==> src/rtl/spi_ram_pkg.sv <==
// spi_ram_pkg: shared definitions for the SPI-attached RAM controller.
//   CMD_W / DATA_W : command word width from the SPI slave, RAM data width
//   CMD_*          : opcode values carried in din[9:8]
//   state_t        : controller FSM state encoding
package spi_ram_pkg;

  localparam int CMD_W  = 10;
  localparam int DATA_W = 8;

  localparam logic [1:0] CMD_WR_ADDR = 2'b00;
  localparam logic [1:0] CMD_WR_DATA = 2'b01;
  localparam logic [1:0] CMD_RD_ADDR = 2'b10;
  localparam logic [1:0] CMD_RD_DATA = 2'b11;

  typedef enum logic [1:0] {
    IDLE    = 2'd0,
    FETCH   = 2'd1,
    TX_BUSY = 2'd2
  } state_t;

endpackage

==> src/rtl/sp_ram_array.sv <==
// sp_ram_array: plain synchronous single-port RAM with a registered read.
// Contents are never reset.
//   clk   in   : clock, write and read both on rising edge
//   we    in   : write enable, writes wdata to mem[addr]
//   addr  in   : shared read/write address
//   wdata in   : write data
//   rdata out  : mem[addr] as it was before this edge's write
module sp_ram_array #(
  parameter int DEPTH  = 256,
  parameter int ADDR_W = 8,
  parameter int DATA_W = 8
) (
  input  logic              clk,
  input  logic              we,
  input  logic [ADDR_W-1:0] addr,
  input  logic [DATA_W-1:0] wdata,
  output logic [DATA_W-1:0] rdata
);

  logic [DATA_W-1:0] mem [DEPTH];

  always_ff @(posedge clk) begin
    if (we) begin
      mem[addr] <= wdata;
    end
    rdata <= mem[addr];
  end

endmodule

==> src/rtl/spi_ram_ctrl.sv <==
// spi_ram_ctrl: command decoder + RAM sitting behind the SPI slave.
// Each rx_valid strobe executes din as a command ([9:8] opcode, [7:0]
// payload). A read returns data on dout with tx_valid held for TX_HOLD
// cycles so the slave can shift it out.
//   clk      in  : system clock
//   rst      in  : asynchronous, active-high reset
//   din      in  : 10-bit command word
//   rx_valid in  : single-cycle strobe qualifying din
//   dout     out : read data, holds its last value while tx_valid=0
//   tx_valid out : dout valid, high for TX_HOLD cycles per read
// Optional feature macro: RAM_ADDR_AUTOINC_EN (post-increment wr_addr on
// each WR_DATA and rd_addr after each FETCH, wrapping MEM_DEPTH-1 -> 0).
module spi_ram_ctrl
  import spi_ram_pkg::*;
#(
  parameter int MEM_DEPTH = 256,
  parameter int ADDR_SIZE = 8,
  parameter int TX_HOLD   = 10
) (
  input  logic              clk,
  input  logic              rst,
  input  logic [CMD_W-1:0]  din,
  input  logic              rx_valid,
  output logic [DATA_W-1:0] dout,
  output logic              tx_valid
);

  localparam int unsigned DEPTH_U = MEM_DEPTH;
  localparam int          CNT_W   = $clog2(TX_HOLD);

  state_t               state, state_next;
  logic [CNT_W-1:0]     hold_cnt;
  logic [ADDR_SIZE-1:0] wr_addr, rd_addr;
  logic                 rd_oob;

  logic [1:0]           opcode;
  logic [ADDR_SIZE-1:0] addr_payload;
  logic                 cmd_wr_addr, cmd_wr_data, cmd_rd_addr, cmd_rd_data;
  logic                 rd_accept;
  logic                 wr_in_range, rd_in_range;

  logic                 mem_we;
  logic [ADDR_SIZE-1:0] mem_addr;
  logic [DATA_W-1:0]    mem_rdata;

  assign opcode       = din[9:8];
  assign addr_payload = din[ADDR_SIZE-1:0];

  assign cmd_wr_addr = rx_valid && (opcode == CMD_WR_ADDR);
  assign cmd_wr_data = rx_valid && (opcode == CMD_WR_DATA);
  assign cmd_rd_addr = rx_valid && (opcode == CMD_RD_ADDR);
  assign cmd_rd_data = rx_valid && (opcode == CMD_RD_DATA);

  // A read already in flight (FETCH) swallows further RD_DATA commands.
  assign rd_accept = cmd_rd_data && (state != FETCH);

  assign wr_in_range = (32'(wr_addr) < DEPTH_U);
  assign rd_in_range = (32'(rd_addr) < DEPTH_U);

  // The array read is issued on the accepting edge itself, so rdata is
  // ready during FETCH and the port is free for writes arriving in FETCH.
  // A WR_DATA one strobe earlier has already landed by then.
  assign mem_we   = cmd_wr_data && wr_in_range;
  assign mem_addr = rd_accept ? rd_addr : wr_addr;

  assign tx_valid = (state == TX_BUSY);

  sp_ram_array #(
    .DEPTH (MEM_DEPTH),
    .ADDR_W(ADDR_SIZE),
    .DATA_W(DATA_W)
  ) u_array (
    .clk  (clk),
    .we   (mem_we),
    .addr (mem_addr),
    .wdata(din[DATA_W-1:0]),
    .rdata(mem_rdata)
  );

`ifdef RAM_ADDR_AUTOINC_EN
  // Wraps at MEM_DEPTH-1; out-of-range addresses just count on naturally.
  function automatic logic [ADDR_SIZE-1:0] addr_inc(input logic [ADDR_SIZE-1:0] a);
    return (32'(a) == DEPTH_U - 1) ? '0 : a + ADDR_SIZE'(1);
  endfunction
`endif

  always_ff @(posedge clk or posedge rst) begin
    if (rst) begin
      state <= IDLE;
    end else begin
      state <= state_next;
    end
  end

  always_comb begin
    state_next = state;
    unique case (state)
      IDLE: begin
        if (rd_accept) begin
          state_next = FETCH;
        end
      end
      FETCH: begin
        state_next = TX_BUSY;
      end
      TX_BUSY: begin
        if (rd_accept) begin
          state_next = FETCH;
        end else if (hold_cnt == '0) begin
          state_next = IDLE;
        end
      end
      default: begin
        state_next = IDLE;
      end
    endcase
  end

  // FETCH always reloads, so a restart gets a full fresh hold window.
  always_ff @(posedge clk or posedge rst) begin
    if (rst) begin
      hold_cnt <= '0;
    end else if (state == FETCH) begin
      hold_cnt <= CNT_W'(TX_HOLD - 1);
    end else if ((state == TX_BUSY) && (hold_cnt != '0)) begin
      hold_cnt <= hold_cnt - CNT_W'(1);
    end
  end

  always_ff @(posedge clk or posedge rst) begin
    if (rst) begin
      rd_oob <= 1'b0;
      dout   <= '0;
    end else begin
      if (rd_accept) begin
        rd_oob <= !rd_in_range;
      end
      if (state == FETCH) begin
        dout <= rd_oob ? '0 : mem_rdata;
      end
    end
  end

  always_ff @(posedge clk or posedge rst) begin
    if (rst) begin
      wr_addr <= '0;
    end else if (cmd_wr_addr) begin
      wr_addr <= addr_payload;
    end
`ifdef RAM_ADDR_AUTOINC_EN
    else if (cmd_wr_data) begin
      wr_addr <= addr_inc(wr_addr);
    end
`endif
  end

  // An explicit RD_ADDR arriving during FETCH wins over the post-increment.
  always_ff @(posedge clk or posedge rst) begin
    if (rst) begin
      rd_addr <= '0;
    end else if (cmd_rd_addr) begin
      rd_addr <= addr_payload;
    end
`ifdef RAM_ADDR_AUTOINC_EN
    else if (state == FETCH) begin
      rd_addr <= addr_inc(rd_addr);
    end
`endif
  end

endmodule
==> config.mk <==
export PLATFORM = ihp-sg13g2
export DESIGN_NAME = spi_ram_ctrl
export DESIGN_NICKNAME = d
export VERILOG_FILES = /design/src/rtl/spi_ram_pkg.sv /design/src/rtl/sp_ram_array.sv /design/src/rtl/spi_ram_ctrl.sv
export SDC_FILE = /design/constraint.sdc
export NUM_CORES = 2
export LEC_CHECK = 0
export ABC_CLOCK_PERIOD_IN_PS = 6000
export BUFFER_PORTS_ARGS = -buffer_cell sg13g2_buf_2
export CAP_MARGIN = 20
export CORE_ASPECT_RATIO = 0.5
export CORE_MARGIN = 20
export CORE_UTILIZATION = 55
export CTS_CLUSTER_SIZE = 8
export DETAILED_ROUTE_END_ITERATION = 10
export MAX_ROUTING_LAYER = Metal4
export PLACE_DENSITY = 0.74
export SYNTH_ARGS = -nofsm -noshare
export SYNTH_HDL_FRONTEND = slang
export SYNTH_SLANG_ARGS = --single-unit
==> constraint.sdc <==
create_clock -name clk -period 6 [get_ports clk]
set_input_delay 1.2 -clock clk [delete_from_list [all_inputs] [get_ports clk]]
set_output_delay 1.2 -clock clk [all_outputs]
set_load 0.01 [all_outputs]
==> results_dict.tcl <==
set metrics [dict create \
    tritoncts_num_sinks 2086 \
    clk_transition_reported_paths_ns 0.02 \
    globalRouteTotalUtil_pct 17.8 \
    first_global_vias 66700 \
    post_cts_hold_buffer_count 0 \
    synth.yosys.seq_area_share_pct 59.2 \
    total_clock_buffers_created_by_cts 342 \
    violations "fanout limit" \
    cts_post_setup_buffers_inserted 0 \
    power.static_leakage_nw 8450 \
    synthCells 7220 \
    yosys-top-cells-area "sg13g2_dfrbpq_1 (59%), sg13g2_mux2_1 (22%), sg13g2_a22oi_1 (6.8%)" \
    largest_area_contributor_in_the_synthesized_netlist "sg13g2_dfrbpq_1" \
    timing.clock.skew_ns 0.0147 \
    grt.metal4_usage_pct 0.192 \
    maxCapViolCount 0 \
    timing.final.hold_violations 0 \
    power_per_cell_area_mw_per_mm2 176 \
    grt_max_degree 17 \
    tap_cells 0 \
    grt-ovfl-total 0 \
    synthesis.yosys.warnings 1 \
    power.share.clock_pct 37.2 \
    synth_cell_type_count 30 \
    drt-initial-drc-count 3793 \
    cellInternalPower_mw 28.8 \
    metal3_global_route_usage_pct 23.5 \
    worst_setup_start_kind "input port" \
    pwr-share-seq_pct 56.7 \
    rows 104 \
    totalWireLength_um 377000 \
    path_max_fanout 8 \
    switchingPower_mw 6.17 \
    drt-pass1-iter-count 5 \
    layout.nets 9589 \
    synth_largest_type_area_fraction_pct 59.2 \
    remaining_antenna_violation_count_after_routing 0 \
    i_o_pins 22 \
    routed_via_density 6.54 \
    place_congestion 0.680 \
    timing.critical_path.to_type "flop" \
    fraction_of_metal2_tracks_used_by_global_routing_pct 28.2 \
    grt_first_pass_wirelength_um 546000 \
    dominantRegCellSynth "sg13g2_dfrbpq_1" \
    period_minus_slack_ns 4.29 \
    most-common-layout-cells "sg13g2_dfrbpq_1 (2,086), sg13g2_mux2_1 (2,072), sg13g2_tiehi (2,056), sg13g2_a22oi_1 (1,089), sg13g2_buf_1 (804)" \
    grt_setup_unrepaired "false" \
    fin_crit_sh_pct 71.5 \
    grt_antenna_before_repair 1 \
    cts.path.max_buffers 4 \
    cp.required_ns 6.33 \
    layout.cell_area.non_filler_mm2 0.199 \
    area.growth.synth_to_final_pct 15.3 \
    crit_path_category "in2reg" \
    layout.filler_cells 13800 \
    post_cts_resized 0 \
    slew_viol_final 0 \
    setup_viol 0 \
    detailedPlacementHpwl_um 279000 \
    die_x_um 832 \
    cts_tree "done" \
    synth_area_per_cell_um2 23.9 \
    synth_area_mm2 0.173 \
    coreArea_mm2 0.311 \
    fp.dieArea_mm2 0.363 \
    cts.htree.levels 6 \
    dpl-instance-area_mm2 0.183 \
    swShare_pct 17.6 \
    slew_headroom_pct 59.8 \
    die_height_um 436 \
    hold_class "reg2reg" \
    cts.root.buffer_cell "sg13g2_buf_16" \
    multi_input_comb_area_mm2 0.0592 \
    initial_core_util_pct 55.4 \
    layout-drive-gt1-share_pct 4.42 \
    fin_tns_setup_ns 0 \
    worst_skew_pair.late_latency_ns 0.46 \
    power_frac_comb_pct 6.2 \
    layout.cells.most_common "sg13g2_dfrbpq_1" \
    max_fclk_mhz 233 \
    remaining_drc_errors 0 \
    via_count 62800 \
    postSynthRegisterBits 2086 \
    cp.arrival_ns 4.62 \
    run_status "finished with violations" \
    pins_over_their_fanout_limit 1 \
    regArea_mm2 0.102 \
    ir_drop_uv 3850 \
    post_drt_wl_per_cell_um 39.3 \
    gr-max-usage-layer "Metal2" \
    numPortBuffers 21 \
    tightestPinTransition_ns 1.01 \
]
sequential cells by signal (all words and copies together) (netlist names):
name / count
u_array.rdata: 8
hold_cnt: 4
wr_addr: 8
u_array.mem: 2048
state: 2
dout: 8
rd_addr: 8
synth_stat cells (5+ instances only):
library cell / instances
sg13g2_a21oi_1: 531
sg13g2_a22oi_1: 1089
sg13g2_and2_1: 8
sg13g2_buf_1: 276
sg13g2_buf_16: 20
sg13g2_buf_2: 236
sg13g2_buf_4: 318
sg13g2_buf_8: 61
sg13g2_dfrbpq_1: 2086
sg13g2_inv_1: 13
sg13g2_mux2_1: 2072
sg13g2_nand2_1: 264
sg13g2_nand3_1: 10
sg13g2_nand4_1: 8
sg13g2_nor2_1: 37
sg13g2_nor2b_1: 11
sg13g2_nor3_1: 12
sg13g2_o21ai_1: 9
sg13g2_or3_1: 5
sg13g2_or4_1: 129
worst max-delay path: stages:
cell             delay (ns)
sg13g2_buf_2           0.09
sg13g2_nand3_1         0.23
sg13g2_nand2b_2        0.24
sg13g2_buf_1           0.19
sg13g2_nor3_1          0.13
sg13g2_a21oi_1         0.23
sg13g2_buf_1           0.37
sg13g2_nor2_1          0.78
sg13g2_buf_1           0.43
sg13g2_nand2_1         0.48
sg13g2_mux2_1          0.23
power by group through the flow:
stage / Clock (mW) / Combinational (mW) / Sequential, mW
floorplan: 0 / 1.60 / 19.9
global placement: 0 / 2.05 / 20.0
detailed placement: 0 / 2.06 / 20.0
CTS: 13.0 / 2.08 / 19.8
global route: 13.4 / 2.33 / 19.8
finish: 13.0 / 2.16 / 19.8
final timing paths:
| check | start | endpoint | slack [ns] | cells after the start |
|---|---|---|---|---|
| setup / recovery | din[9] | u_array.mem[183][5] | 1.71 | 11 |
| hold / removal | state[0] | state[0] | 0.28 | 1 |
| setup reg to reg | state[1] | u_array.mem[183][5] | 2.48 | 9 |
| hold reg to reg | state[0] | state[0] | 0.28 | 1 |
| max in group asynchronous | rst | rd_addr[7] | 4.37 | 4 |
| min in group asynchronous | rst | wr_addr[1] | 1.04 | 2 |
kinds of logic after synthesis:
logic type | after synthesis | share of synthesized area [%]
flip-flops | 2086 | 59.2
multiplexers | 2072 | 21.8
AO/OA/AOI/OAI | 1633 | 9.72
buffers and inverters | 924 | 6.48
AND/OR/NAND/NOR | 504 | 2.78
other | 1 | 0.00421
through the flow:
step                worst slack [ns]  instances  total power, mW  utilization (%)  hold WS, ns
global route                    1.77       9590             35.6             63.9        0.296
floorplan                       3.10       9275             21.5                -        0.289
finish                          1.71       9593             35.0             63.9        0.283
detailed placement              1.45       9232             22.0             58.7        0.273
global placement                1.47       9232             22.0             58.7        0.272
CTS                             2.04       9590             34.9             63.9        0.280
layer usage:
metal | wire (um) | share of wire, % | up-vias
Metal5 | 0 | 0 | -
Metal4 | 11000 | 2.9 | 0
Metal3 | 188000 | 50 | 1598
Metal2 | 178000 | 47 | 30300
Metal1 | - | - | 30900
layout make-up:
type	instances	share of cell area, %
Antenna cell	3	0.00820
Clock buffer	357	8.13
Clock inverter	1	0.00365
Inverter	13	0.0355
Multi-Input combinational cell	4209	29.7
Sequential cell	2086	51.3
Tie cell	2056	7.50
Timing Repair Buffer	868	3.25
Note: power is estimated with default switching activity, not from simulation.
